### src/rtl/uart_tx_arbiter_if.sv
// Producer/transmitter-side signal bundle for the UART TX arbiter.
// The slave modport is the arbiter view; the master modport drives its inputs.
interface uart_tx_arbiter_if #(
  parameter int DBIT = 8,
  parameter int NREQ = 3
);
  logic [NREQ-1:0]      i_req_valid;
  logic [NREQ*DBIT-1:0] i_req_data;
  logic [NREQ-1:0]      o_req_ready;
  logic [NREQ-1:0]      o_grant;
  logic                 o_busy;
  logic                 o_tx_start;
  logic [DBIT-1:0]      o_tx_data;
  logic                 i_tx_done_tick;
  logic                 o_timeout;

  modport slave (
    input  i_req_valid, i_req_data, i_tx_done_tick,
    output o_req_ready, o_grant, o_busy, o_tx_start, o_tx_data, o_timeout
  );

  modport master (
    output i_req_valid, i_req_data, i_tx_done_tick,
    input  o_req_ready, o_grant, o_busy, o_tx_start, o_tx_data, o_timeout
  );
endinterface

### src/rtl/uart_tx_arbiter.sv
// Round-robin arbiter sharing one UART transmitter among NREQ byte producers,
// with a watchdog that releases the transmitter if the done tick never comes.
//
// state     | meaning
// IDLE      | no owner; o_req_ready offers the round-robin winner
// START     | o_tx_start high for this single cycle
// WAIT_DONE | frame in flight; waiting for done tick or watchdog expiry
module uart_tx_arbiter #(
  parameter int DBIT    = 8,
  parameter int NREQ    = 3,
  parameter int TIMEOUT = 40000,
  parameter int TO_W    = 16
) (
  input logic               i_clk,
  input logic               i_reset,
  uart_tx_arbiter_if.slave  bus
);
  localparam int IDX_W = (NREQ > 1) ? $clog2(NREQ) : 1;
  localparam logic [TO_W-1:0] TO_LIM = (TIMEOUT > 0) ? TO_W'(TIMEOUT - 1) : '0;

  typedef enum logic [1:0] {IDLE, START, WAIT_DONE} state_t;

  state_t            r_state;
  logic [IDX_W-1:0]  r_last;
  logic [TO_W-1:0]   r_wdog;
  logic [NREQ-1:0]   r_grant;
  logic [DBIT-1:0]   r_tx_data;
  logic              r_tx_start;
  logic              r_timeout;

  logic [NREQ-1:0]   w_sel;
  logic [IDX_W-1:0]  w_win;
  logic              w_any;
  logic [IDX_W:0]    w_sum;
  logic [IDX_W-1:0]  w_idx;
  logic [DBIT-1:0]   w_data;

  // Search last+1, last+2, ... modulo NREQ; the first valid index wins.
  always_comb begin
    w_sel = '0;
    w_win = '0;
    w_any = 1'b0;
    w_sum = '0;
    w_idx = '0;
    for (int k = 1; k <= NREQ; k++) begin
      w_sum = {1'b0, r_last} + (IDX_W+1)'(k);
      if (w_sum >= (IDX_W+1)'(NREQ))
        w_sum = w_sum - (IDX_W+1)'(NREQ);
      w_idx = w_sum[IDX_W-1:0];
      if (!w_any && bus.i_req_valid[w_idx]) begin
        w_any        = 1'b1;
        w_win        = w_idx;
        w_sel[w_idx] = 1'b1;
      end
    end
  end

  always_comb begin
    w_data = '0;
    for (int k = 0; k < NREQ; k++)
      if (w_win == IDX_W'(k))
        w_data = bus.i_req_data[k*DBIT +: DBIT];
  end

  assign bus.o_req_ready = (r_state == IDLE && i_reset) ? w_sel : '0;
  assign bus.o_grant     = r_grant;
  assign bus.o_busy      = (r_state != IDLE);
  assign bus.o_tx_start  = r_tx_start;
  assign bus.o_tx_data   = r_tx_data;
  assign bus.o_timeout   = r_timeout;

  always_ff @(posedge i_clk or negedge i_reset) begin
    if (!i_reset) begin
      r_state    <= IDLE;
      r_last     <= IDX_W'(NREQ - 1);
      r_wdog     <= '0;
      r_grant    <= '0;
      r_tx_data  <= '0;
      r_tx_start <= 1'b0;
      r_timeout  <= 1'b0;
    end else begin
      r_tx_start <= 1'b0;
      r_timeout  <= 1'b0;
      case (r_state)
        IDLE: begin
          if (w_any) begin
            r_tx_data  <= w_data;
            r_grant    <= w_sel;
            r_last     <= w_win;
            r_tx_start <= 1'b1;
            r_state    <= START;
          end
        end
        START: begin
          r_wdog  <= '0;
          r_state <= WAIT_DONE;
        end
        WAIT_DONE: begin
          // Done tick takes priority over a coinciding watchdog expiry.
          if (bus.i_tx_done_tick) begin
            r_state <= IDLE;
            r_grant <= '0;
            r_wdog  <= '0;
          end else if (TIMEOUT != 0 && r_wdog == TO_LIM) begin
            r_state   <= IDLE;
            r_grant   <= '0;
            r_wdog    <= '0;
            r_timeout <= 1'b1;
          end else begin
            r_wdog <= r_wdog + 1'b1;
          end
        end
        default: r_state <= IDLE;
      endcase
    end
  end
endmodule

### src/flat_wrapper.sv
// flat-port wrapper written by rule: the top's interface ports become plain ports
module uart_tx_arbiter_flat 
#(
  parameter int DBIT    = 8,
  parameter int NREQ    = 3,
  parameter int TIMEOUT = 40000,
  parameter int TO_W    = 16
)
  (i_clk, i_reset, bus_i_req_valid, bus_i_req_data, bus_i_tx_done_tick, bus_o_req_ready, bus_o_grant, bus_o_busy, bus_o_tx_start, bus_o_tx_data, bus_o_timeout);
  uart_tx_arbiter_if #(.DBIT(DBIT), .NREQ(NREQ)) bus_i ();
  input logic i_clk;
  input logic i_reset;
  input wire logic [$bits(bus_i.i_req_valid)-1:0] bus_i_req_valid;
  input wire logic [$bits(bus_i.i_req_data)-1:0] bus_i_req_data;
  input wire logic [$bits(bus_i.i_tx_done_tick)-1:0] bus_i_tx_done_tick;
  output wire logic [$bits(bus_i.o_req_ready)-1:0] bus_o_req_ready;
  output wire logic [$bits(bus_i.o_grant)-1:0] bus_o_grant;
  output wire logic [$bits(bus_i.o_busy)-1:0] bus_o_busy;
  output wire logic [$bits(bus_i.o_tx_start)-1:0] bus_o_tx_start;
  output wire logic [$bits(bus_i.o_tx_data)-1:0] bus_o_tx_data;
  output wire logic [$bits(bus_i.o_timeout)-1:0] bus_o_timeout;
  assign bus_i.i_req_valid = bus_i_req_valid;
  assign bus_i.i_req_data = bus_i_req_data;
  assign bus_i.i_tx_done_tick = bus_i_tx_done_tick;
  assign bus_o_req_ready = bus_i.o_req_ready;
  assign bus_o_grant = bus_i.o_grant;
  assign bus_o_busy = bus_i.o_busy;
  assign bus_o_tx_start = bus_i.o_tx_start;
  assign bus_o_tx_data = bus_i.o_tx_data;
  assign bus_o_timeout = bus_i.o_timeout;
  uart_tx_arbiter #(.DBIT(DBIT), .NREQ(NREQ), .TIMEOUT(TIMEOUT), .TO_W(TO_W)) u_core (.i_clk(i_clk), .i_reset(i_reset), .bus(bus_i));
endmodule
### config.mk
export PLATFORM = ihp-sg13g2
export DESIGN_NAME = uart_tx_arbiter_flat
export DESIGN_NICKNAME = d
export VERILOG_FILES = /design/src/rtl/uart_tx_arbiter_if.sv /design/src/rtl/uart_tx_arbiter.sv /design/src/flat_wrapper.sv
export SDC_FILE = /design/constraint.sdc
export NUM_CORES = 1
export LEC_CHECK = 0
export ABC_AREA = 1
export BUFFER_PORTS_ARGS = -buffer_cell sg13g2_buf_4
export CORE_UTILIZATION = 45
export DETAILED_ROUTE_END_ITERATION = 8
export PLACE_DENSITY = 0.69
export SETUP_SLACK_MARGIN = 0.5
export SYNTH_ARGS = -nofsm -noshare
export SYNTH_HDL_FRONTEND = slang
export SYNTH_SLANG_ARGS = --single-unit
### constraint.sdc
create_clock -name i_clk -period 3.1 [get_ports i_clk]
set_input_delay 0.62 -clock i_clk [delete_from_list [all_inputs] [get_ports i_clk]]
set_output_delay 0.62 -clock i_clk [all_outputs]
set_load 0.005 [all_outputs]
# --- After elaboration in Yosys (flattened, before gate mapping) ---
# Index checks and enable logic that the tools add are counted.
totals:
  reg_bits: 33
  inputBits: 30
  word_cells: 92
  output_inout_bits: 17
classes:
  n_lt_le_gt_ge: 9
  muxes: 44
  n_reduce_logical: 16
  bitwise_logic: 2
  eq_ne: 7
  add_sub_neg: 7
ops:
  columns: ["operator", "count"]
  rows:
  - ["two-way mux 16 bit", 2]
  - ["case mux 16 bit (2 select lines)", 1]
  - ["two-way mux 8 bit", 3]
  - ["two-way mux 3 bit", 7]
  - ["two-way mux 2 bit", 9]
  - ["adder 16 x 1 -> 16 bit (second input constant)", 1]
  - ["== test 16 bit (second input constant)", 1]
  - ["two-way mux 1 bit", 14]
  - [">= comparator 3 x 2 -> 1 bit (second input constant)", 3]
  - ["< comparator 2 x 3 -> 1 bit (second input constant)", 3]
  - ["adder 2 x 2 -> 3 bit (second input constant)", 2]
  - ["binary-select mux 1 bit (select 2 bit)", 3]
  - ["demux 1 bit (select 2 bit)", 3]
  - [">= comparator 2 x 1 -> 1 bit (second input constant)", 3]
  - ["logical AND 1 bit", 6]
  - ["OR 3 bit", 2]
  - ["case mux 2 bit (3 select lines)", 1]
  - ["case mux 3 bit (2 select lines)", 1]
  - ["nonzero test 2 bit", 3]
  - ["subtractor 2 bit (second input constant)", 3]
  - ["== test 2 x 1 -> 1 bit (second input constant)", 2]
  - ["== test 2 bit (second input constant)", 2]
  - ["zero test 2 bit", 2]
  - ["AND reduction 2 bit", 2]
  - ["other kinds (5)", 6]

# --- Logic depth before layout (Yosys ltp) ---
# Gate-level depths: netlist (run 1).
depth:
  word_depth: 16
  mapped_depth: 13
  depth_no_buf: 13

# --- Least setup slack after synthesis (run 1) ---
# No wires, ideal clock.
synth_path:
  kind: "input-to-output"
  startpoint: "input bus_i_req_valid[2]"
  endpoint: "output bus_o_req_ready[1]"
  setup_slack_ns: 1.229
  t_arrival_ns: 1.251
  required_ns: 2.480
  cell_stages: 8
  path_buffers: 0
  cell_sequence: "nor2b_2 -> a21oi_1 -> nand2_1 -> nor2_2 -> nand3_1 -> nand2_2 -> inv_4 -> nor3_1"
synth_via:
  elab_chain_len: 10
  elab_cells_between_ends: 18
  classes_between: "mux (12); bitwise (2); reduce/logical (4)"
synth_rtl:
  columns: ["element", "line", "source"]
  rows:
  - ["start: declaration", "flat_wrapper.sv:13", "input wire logic [$bits(bus_i.i_req_valid)-1:0] bus_i_req_valid;"]
  - ["binary-select mux 1 bit (select 2 bit)", "uart_tx_arbiter.sv:50", "if (!w_any && bus.i_req_valid[w_idx]) begin"]
  - ["two-way mux 1 bit (implied by the code)", "uart_tx_arbiter.sv:50", null]
  - ["two-way mux 1 bit", "uart_tx_arbiter.sv:50", null]
  - ["zero test 1 bit", "uart_tx_arbiter.sv:50", null]
  - ["logical AND 1 bit", "uart_tx_arbiter.sv:50", null]
  - ["two-way mux 1 bit", "uart_tx_arbiter.sv:50", null]
  - ["zero test 1 bit", "uart_tx_arbiter.sv:50", null]
  - ["logical AND 1 bit", "uart_tx_arbiter.sv:50", null]
  - ["two-way mux 3 bit (*)", "uart_tx_arbiter.sv:50", null]
  - ["two-way mux 3 bit (*)", "uart_tx_arbiter.sv:65", "assign bus.o_req_ready = (r_state == IDLE && i_reset) ? w_sel : '0;"]
  - ["end: declaration", "flat_wrapper.sv:16", "output wire logic [$bits(bus_i.o_req_ready)-1:0] bus_o_req_ready;"]
# Every way passes the cells marked *; elsewhere a longest branch is shown, timed or not. The select of a mux whose other input is x is not followed.

# --- Worst setup path in the final report (run 1) ---
# Ends and elaborated chain as after synthesis.

==> results of run 1 <==
==> registers in the layout, indices dropped and copies added (netlist names) <==
name and flops:
u_core.r_wdog 16, u_core.bus.o_tx_data 8, u_core.bus.o_grant 3, u_core.r_last 2, u_core.r_state 2, u_core.bus.o_timeout 1, u_core.bus.o_tx_start 1
==> worst min path at each step <==
stage	from	end	slack, ns	cells after the start
2_1_floorplan	u_core.bus.o_grant[1]	u_core.bus.o_grant[1]	0.28	2
3_3_place_gp	u_core.bus.o_tx_data[7]	u_core.bus.o_tx_data[7]	0.30	2
3_5_place_dp	u_core.bus.o_grant[0]	u_core.bus.o_grant[0]	0.29	2
4_1_cts	u_core.bus.o_grant[0]	u_core.bus.o_grant[0]	0.30	2
5_1_grt	u_core.bus.o_grant[2]	u_core.bus.o_grant[2]	0.32	2
6_report	u_core.bus.o_grant[2]	u_core.bus.o_grant[2]	0.30	2
==> cells by family after synthesis <==
kind of cell / Yosys count / synth area share, %
flops: 33 / 47.7
simple gates: 141 / 35.4
compound gates: 38 / 10.4
buf+inv: 34 / 6.42
==> cell usage in the layout (no fill, tap or decap), drive strengths merged <==
cell	count
a21o	1
a21oi	19
a221oi	1
buf	65
dfrbpq	33
inv	40
nand2	60
nand2b	5
nand3	21
nand4	4
nor2	31
nor2b	12
nor3	6
nor4	2
o21ai	17
==> metal layers <==
layer,vias to the layer above,track usage (%),part of all wire [%]
Metal3,20,10.3,44
Metal1,956,-,-
Metal4,0,0,1.2
Metal5,-,0,0
Metal2,729,15.0,55
==> cell type report <==
| class | instances | area [sq um] | area share (%) |
|---|---|---|---|
| Clock buffer | 9 | 131 | 3.05 |
| Clock inverter | 7 | 38.1 | 0.889 |
| Inverter | 33 | 203 | 4.74 |
| Multi-Input combinational cell | 179 | 1550 | 36.3 |
| Sequential cell | 33 | 1620 | 37.7 |
| Timing Repair Buffer | 56 | 740 | 17.3 |
==> power breakdown <==
part           internal (mW)  switching [mW]
clock                  0.113           0.104
sequential             0.736          0.0488
combinational          0.265           0.356
==> worst max-delay path, stage by stage <==
cell and delay, ns:
buf_4 0.06, nor2b_2 0.09, a21oi_1 0.07, nand2_1 0.07
nor2_2 0.09, nand3_1 0.10, nand2_2 0.07, inv_4 0.03
nor3_1 0.10, buf_4 0.12
==> metrics.md, run 1 <==
| Metric | Value |
|---|---|
| FP Rows | `22` |
| Worst ir drop on vdd | `5.58 mV` |
| Critical Path Start | `bus_i_req_valid[2]` |
| Syn Nets | `276` |
| FF-to-FF End | `u_core.bus.o_tx_data[4]` |
| Starting Density | `47.2%` |
| Rel. slew slack | `90.9%` |
| Sequential share of the synthesized area | `47.7%` |
| R2R cell count | `13` |
| Setup slack after layout | `1.05 ns` |
| Avg Cell Area, Syn | `13.8 sq um` |
| Die height | `122 um` |
| Crit path capture | `bus_o_req_ready[1]` |
| Pre-CTS setup slack | `1.06 ns` |
| Crit path max fanout | `4` |
| Core Area | `7190 sq um` |
| Pwr Total | `1.62 mW` |
| Fin nets | `342` |
| DIE WIDTH | `122 um` |
| Wire per inst | `19.6 um` |
| Global route total overflow | `0` |
| Metal4 wire len | `76 um` |
| Cell count after synthesis | `246` |
| Post-DRT Antenna Nets | `0` |
| Via density | `5.38` |
| DR vias | `1705` |
| Port Buffers | `46` |
| R2R Path Start | `u_core.r_last[1]` |
| Critical Path Start Type | `primary input` |
| Hold_ws | `0.302 ns` |
| Post-synth top cells | `nand2_1, dfrbpq_1, inv_1` |
| Fillers | `408` |
| Worst endpoint required time | `2.48 ns` |
| Routed wire length | `6200 um` |
| Clk_skew | `0.00393 ns` |
| Fin util | `59.6%` |
| Placed cells | `301` |
| Max Cap Viol | `0` |
| DR iter-0 viols | `57` |
| Static leakage | `205 nW` |
| Wl on Metal2 | `3390 um` |
| Placer congestion estimate | `0.508` |
| Status | `finished clean` |
| Clk root buf | `buf_4` |
| Clock Path Buffers | `2` |
| First-pass DRT Iterations | `4` |
| PwrDens | `379 nW/um^2` |
| First-pass GRT wire length | `10200 um` |
| CTS Buf Count | `9` |
| Crit share post-route | `66.0%` |
| Initial antenna violation count | `0` |
| Synthesized flop and latch total | `33` |
| Most common cell in the netlist | `nand2_1` |
| Fmax | `0.488 GHz` |
| Min Tclk post-route | `2.05 ns` |
| Crit path kind | `in2out` |
| Final non-filler cell total | `317` |
| Placed standard-cell area | `4120 sq um` |
| Clock transition at path regs | `0.04 ns` |
| Post_cts resized | `0` |
| Clock Latency Late Sink | `0.22 ns` |
| CP arrival | `1.43 ns` |
| Tap Count | `0` |
| Vias in the first global route | `1812` |
| Worst hold path type | `reg2reg` |
| Leading area contributor after synthesis | `dfrbpq_1` |
| DP Wirelength | `5000 um` |
| DIE AREA | `14800 sq um` |
| Reg2Reg Setup Slack | `1.54 ns` |
| Final instance area | `4280 sq um` |
| Metal3 Routed Length | `2740 um` |
| Share of the synthesized area in the top cell type | `47.7%` |
| Netlist cell types | `21` |
| Final setup viols | `0` |
| Post-CTS setup buffer count | `0` |
| Synth Flop Type | `dfrbpq_1` |
| Largest cells by area after synthesis | `dfrbpq_1, nand2_1, nand3_1` |
| Area growth, synth to finish | `26.4%` |
| CTS H-Tree Depth | `3` |
| RSZ-0062 raised after global routing | `false` |
| Slew @ Worst Pin | `0.227 ns` |
| Fraction of layout instances using a drive strength above 1 | `24.9%` |
| Hold Buf Count CTS | `0` |
| Synth warn | `1` |
| Gr usage total | `6.19%` |
| CTS tree | `done` |
| Final Slew Violations | `0` |
| Netlist Area Pre-Place | `3390 sq um` |
| Largest net degree at the start of global routing | `9` |
| Clock sink count | `33` |
| Ant. Diodes | `0` |
| Final Hold Viols | `0` |
| Setup TNS | `0 ns` |
| Setup crit end kind | `primary output` |
| # DRC | `0` |
| Max-fanout violation count | `0` |
| IO Count | `47` |
(Power assumes the default switching activity.)
==> inputs of run 2 (changes only) <==
ABC_AREA = 0   (was 1)
PLACE_DENSITY = 0.72   (was 0.69)
clock period = 1.8 ns   (was 3.1 ns; I/O delays follow)
==> run 2 against run 1 <==
Synthesized cell count fell by 17%. Largest power group unchanged. Clock power rose by 72%. Critical path depth fell by 5. Sequential cell count did not move.
==> metrics.md, run 2 <==
| Metric | Value |
|---|---|
| Slowest cell on crit path | `nor4_2` |
| Fin nets | `309` |
| Worst hold path type | `reg2reg` |
| Largest delay contributor family on the critical path | `simple AND/OR/NAND/NOR gates` |
| Synth Flop Type | `dfrbpq_1` |
| First-pass DRT Iterations | `4` |
| Netlist Area Pre-Place | `3170 sq um` |
| Metal3 Use GR | `9.87%` |
| CTS tree | `done` |
| Slew @ Worst Pin | `0.314 ns` |
| Largest net degree at the start of global routing | `9` |
| Critical path's most frequent cell | `buf_4` |
| DP Wirelength | `4900 um` |
| Critical Path Start Type | `primary input` |
| Clock Latency Late Sink | `0.21 ns` |
| Status | `finished clean` |
| Pwr Total | `2.44 mW` |
| Starting Density | `47.8%` |
| Metal4 GRT Util | `0%` |
| DR iter-0 viols | `92` |
| DIE WIDTH | `119 um` |
| Most frequent cells in the layout | `buf_4, o21ai_1, dfrbpq_1` |
| Wire per inst | `22.4 um` |
| Port Buffers | `46` |
| FP Rows | `21` |
| Crit path kind | `in2out` |
| Cell count after synthesis | `203` |
| Sequential share of the synthesized area | `51.0%` |
| Max reg flops | `16` |
| Worst ir drop on vdd | `5.22 mV` |
| Via density | `5.96` |
| # DRC | `0` |
| Most common cell after layout, fill and taps aside | `buf_4` |
| Netlist cell types | `27` |
| Pre-CTS setup slack | `0.456 ns` |
| Storage cell area | `1620 sq um` |
| Final setup viols | `0` |
| Global route total overflow | `0` |
| Fmax | `0.810 GHz` |
| Gr usage total | `6.46%` |
| Crit path max fanout | `4` |
| Post-synth top cells | `o21ai_1, dfrbpq_1, a22oi_1` |
| CTS H-Tree Depth | `3` |
| Area growth, synth to finish | `32.3%` |
| CP arrival | `0.87 ns` |
| GRT busiest layer | `Metal2` |
| Clk_skew | `0.00552 ns` |
| Routed wire length | `6360 um` |
| Max-fanout violation count | `0` |
| DR vias | `1693` |
| Multi-input logic area | `1480 sq um` |
| Initial antenna violation count | `0` |
| RSZ-0062 raised after global routing | `false` |
| Largest cells by area after synthesis | `dfrbpq_1, o21ai_1, a22oi_1` |
| Bufs and invs on worst path | `2` |
| Hold Buf Count CTS | `0` |
| Setup TNS | `0 ns` |
| DIE AREA | `14100 sq um` |
| Rel. slew slack | `87.5%` |
| Synthesized flop and latch total | `33` |
| Final Hold Viols | `0` |
| Placed standard-cell area | `3900 sq um` |
| Cell Chain, Critical Path | `buf_4, o21ai_1, nor2_1, nor4_2, buf_4` |
| Die height | `119 um` |
| First-pass GRT wire length | `10300 um` |
| Clock sink count | `33` |
| Fraction of layout instances using a drive strength above 1 | `24.6%` |
| Final Slew Violations | `0` |
| Core Area | `6630 sq um` |
| Setup crit end kind | `primary output` |
| Synth warn | `1` |
| Max Cap Viol | `0` |
| Clk root buf | `buf_4` |
| Final instance area | `4190 sq um` |
| Fillers | `359` |
| GR Util Metal2 | `16.8%` |
| PwrDens | `583 nW/um^2` |
| Critical Path Max Stage Delay | `0.15 ns` |
| Clock Path Buffers | `2` |
| Avg Cell Area, Syn | `15.6 sq um` |
| Post-DRT Antenna Nets | `0` |
| Placer congestion estimate | `0.510` |
| Min Tclk post-route | `1.23 ns` |
| CTS Buf Count | `9` |
| Tap Count | `0` |
| Largest Register | `u_core.r_wdog` |
| Static leakage | `175 nW` |
| IO Count | `47` |
| Setup slack after layout | `0.566 ns` |
| Worst endpoint required time | `1.44 ns` |
| Leading area contributor after synthesis | `dfrbpq_1` |
| Vias in the first global route | `1733` |
| Clock transition at path regs | `0.04 ns` |
| Ant. Diodes | `0` |
| Most common cell in the netlist | `o21ai_1` |
| Share of the synthesized area in the top cell type | `51.0%` |
| Syn Nets | `233` |
| Crit share post-route | `68.6%` |
-- run 2: routing by layer --
layer	part of all wire (%)	wire (um)	vias to the layer above
Metal1	-	-	924
Metal2	56	3540	734
Metal4	1.9	122	0
Metal5	0	0	-
Metal3	42	2700	35
-- run 2: cell families after synthesis --
kind of cell              share of synthesized area (%)
and+or+nand+nor                                    24.8
AOI/OAI and AO/OA                                  19.5
DFF                                                51.0
buffers and inverters                              3.72
xor gates and xnor gates                          0.916
-- run 2: worst paths after layout --
| check | start | end | slack, ns | depth (start not counted) |
|---|---|---|---|---|
| worst max-delay path | bus_i_req_valid[2] | bus_o_req_ready[1] | 0.57 | 5 |
| worst min-delay path | u_core.r_wdog[13] | u_core.r_wdog[13] | 0.33 | 1 |
| worst max register to register | u_core.r_wdog[6] | u_core.r_wdog[10] | 0.59 | 5 |
| worst min register to register | u_core.r_wdog[13] | u_core.r_wdog[13] | 0.33 | 1 |
| max in group asynchronous | i_reset | u_core.r_state[1] | 0.95 | 3 |
| min in group asynchronous | i_reset | u_core.r_wdog[3] | 0.35 | 1 |
-- run 2: area by class of cell --
| type | count | share of cell area, % |
|---|---|---|
| clock buffers | 9 | 3.11 |
| clock inverters | 7 | 0.908 |
| inverters | 12 | 1.56 |
| multi-input cells | 151 | 35.2 |
| flip-flops and latches | 33 | 38.7 |
| repair buffers | 72 | 20.5 |
-- run 2: through the flow --
| step | hold slack, ns | util [%] | cells |
|---|---|---|---|
| final | 0.329 | 63.3 | 284 |
| after global routing | 0.330 | 63.3 | 284 |
| after CTS | 0.322 | 62.0 | 277 |
| after detailed placement | 0.311 | 58.9 | 258 |
| after global placement | 0.307 | 58.9 | 258 |
| after floorplan | 0.279 | - | 203 |
-- run 2: power breakdown --
group	switching [mW]	internal [mW]
clock	0.180	0.195
sequential	0.0971	1.25
combinational	0.368	0.353
-- run 2: what timing repair did --
item | 4_1_cts | 5_1_grt
setup endpoints to repair | 6 | 23
gates resized for setup | 3 | 7
setup buffers | 3 | 7
pin swaps | 0 | 4
==> inputs of run 3 (changes only) <==
PLACE_DENSITY = 0.7   (was 0.72)
clock period = 1.3 ns   (was 1.8 ns; I/O delays follow)
==> run 3 against run 2 <==
Worst hold slack worse by 0.087 ns. Utilization is 12 points higher. Design area is 19% higher. Die area stayed put. First-iteration DRC count is 58% higher. Sequential power is 39% higher. Cell count is 19% higher. Critical path depth stayed put. Combinational power is 120% higher. Critical path type is now reg2out. Critical endpoint is now bus_o_req_ready[0].
==> metrics.md, run 3 (synthesis gave the netlist of run 2 again) <==
| Metric | Value |
|---|---|
| First-pass GRT wire length | `12500 um` |
| Fmax | `0.863 GHz` |
| Critical Path Start | `u_core.r_last[0]` |
| Largest Register | `u_core.r_wdog` |
| Pwr Total | `4.04 mW` |
| Fraction of layout instances using a drive strength above 1 | `43.2%` |
| Worst endpoint required time | `1.04 ns` |
| Final setup viols | `0` |
| IO Count | `47` |
| DP Wirelength | `5310 um` |
| Wire per inst | `24.9 um` |
| FP Rows | `21` |
| Final non-filler cell total | `338` |
| Clock transition at path regs | `0.05 ns` |
| FF-to-FF End | `u_core.r_wdog[12]` |
| Clk_skew | `0.00655 ns` |
| Max-fanout violation count | `0` |
| Area growth, synth to finish | `57.9%` |
| # DRC | `0` |
| Setup crit end kind | `primary output` |
| Initial antenna violation count | `0` |
| Ant. Diodes | `0` |
| RSZ-0062 raised after global routing | `true` |
| Via density | `6.02` |
| R2R Path Start | `u_core.r_wdog[2]` |
| Port Buffers | `46` |
| Most common cell after layout, fill and taps aside | `buf_4` |
| Crit path max fanout | `5` |
| Tap Count | `0` |
| PwrDens | `806 nW/um^2` |
| Largest net degree at the start of global routing | `9` |
| Reg2Reg Setup Slack | `0.15 ns` |
| Max reg flops | `16` |
| DR iter-0 viols | `145` |
| Die height | `119 um` |
| Placer congestion estimate | `0.467` |
| Crit path kind | `reg2out` |
| CTS H-Tree Depth | `3` |
| Hold Buf Count CTS | `0` |
| Final Slew Violations | `0` |
| Setup slack after layout | `0.142 ns` |
| Clock Path Buffers | `2` |
| Hold_ws | `0.242 ns` |
| Final Hold Viols | `0` |
| Setup TNS | `0 ns` |
| Crit share post-route | `89.1%` |
| Pre-CTS setup slack | `0.143 ns` |
| First-pass DRT Iterations | `4` |
| Fin nets | `363` |
| Post-DRT Antenna Nets | `0` |
| Max Cap Viol | `0` |
| Clock sink count | `33` |
| Global route total overflow | `0` |
| Placed cells | `262` |
| Clock Latency Late Sink | `0.23 ns` |
| Rel. slew slack | `90.8%` |
| Static leakage | `149 nW` |
| Worst hold path type | `in2async` |
| Routed wire length | `8420 um` |
| Clk root buf | `buf_4` |
| CP arrival | `0.90 ns` |
| Worst ir drop on vdd | `10.9 mV` |
| Min Tclk post-route | `1.16 ns` |
| Core Area | `6630 sq um` |
| Slew @ Worst Pin | `0.230 ns` |
| Critical Path Start Type | `register` |
| Vias in the first global route | `2033` |
| DIE AREA | `14100 sq um` |
| Most frequent cells in the layout | `buf_4, buf_1, o21ai_1` |
| DIE WIDTH | `119 um` |
| Crit path capture | `bus_o_req_ready[0]` |
| Status | `finished clean` |
| Starting Density | `47.8%` |
| R2R cell count | `7` |
| DR vias | `2034` |
| CTS Buf Count | `9` |
| Gr usage total | `7.99%` |
| Fillers | `276` |
| CTS tree | `done` |
[run 3: changes by cell type in the layout (fill, tap and decap cells not counted), moves of 5 or more]
| cell | delta |
|---|---|
| buf_8 | +14 |
| buf_1 | +24 |
| dfrbpq_2 | +22 |
| nor2_1 | -5 |
| dfrbpq_1 | -22 |
| nor2_2 | +5 |
| buf_2 | +13 |
[run 3: metal layers]
metal   GRT usage (%)  wire length (um)  vias to the layer above
Metal1              -                 -                     1033
Metal2           21.0              4390                      911
Metal3           12.0              3480                       90
Metal4         0.0672               554                        0
Metal5              0                 0                        -
[run 3: stage by stage]
stage,instance area [sq um],util [%]
after floorplan,3340,-
after global routing,5010,75.5
after detailed placement,4010,60.5
after CTS,4750,71.6
after global placement,4010,60.5
final,5010,75.5
[run 3: power breakdown]
group          switching, mW  internal (mW)
Clock                  0.265          0.270
Sequential             0.112           1.77
Combinational          0.735          0.890
[run 3: worst min-delay path by stage]
| stage | startpoint | end | slack (ns) | depth (start not counted) |
|---|---|---|---|---|
| floorplan | u_core.r_wdog[2] | u_core.r_wdog[2] | 0.28 | 1 |
| global placement | u_core.r_wdog[2] | u_core.r_wdog[2] | 0.30 | 1 |
| detailed placement | u_core.r_wdog[1] | u_core.r_wdog[1] | 0.31 | 1 |
| CTS | bus_i_req_data[2] | u_core.bus.o_tx_data[2] | 0.22 | 3 |
| global route | i_reset | u_core.bus.o_tx_start | 0.22 | 1 |
| finish | i_reset | u_core.bus.o_grant[2] | 0.24 | 1 |
[run 3: what timing repair did]
action,4_1_cts,5_1_grt
setup endpoints to repair,39,56
pin swaps,25,25
gates resized for setup,46,36
setup buffers,45,15
[run 3: worst max-delay path: stages (launching register included)]
cell and delay [ns]:
dfrbpq_2 0.21, nor2b_2 0.04, o21ai_1 0.13, nand3_1 0.10
nor2_1 0.08, buf_4 0.11
[run 3: final cells by class]
type	instances	area (sq um)	share of cell area, %
Sequential cell	33	1660	33.2
Multi-Input combinational cell	151	1570	31.4
Timing Repair Buffer	126	1530	30.5
Clock buffer	9	131	2.61
Inverter	12	74.4	1.49
Clock inverter	7	38.1	0.761
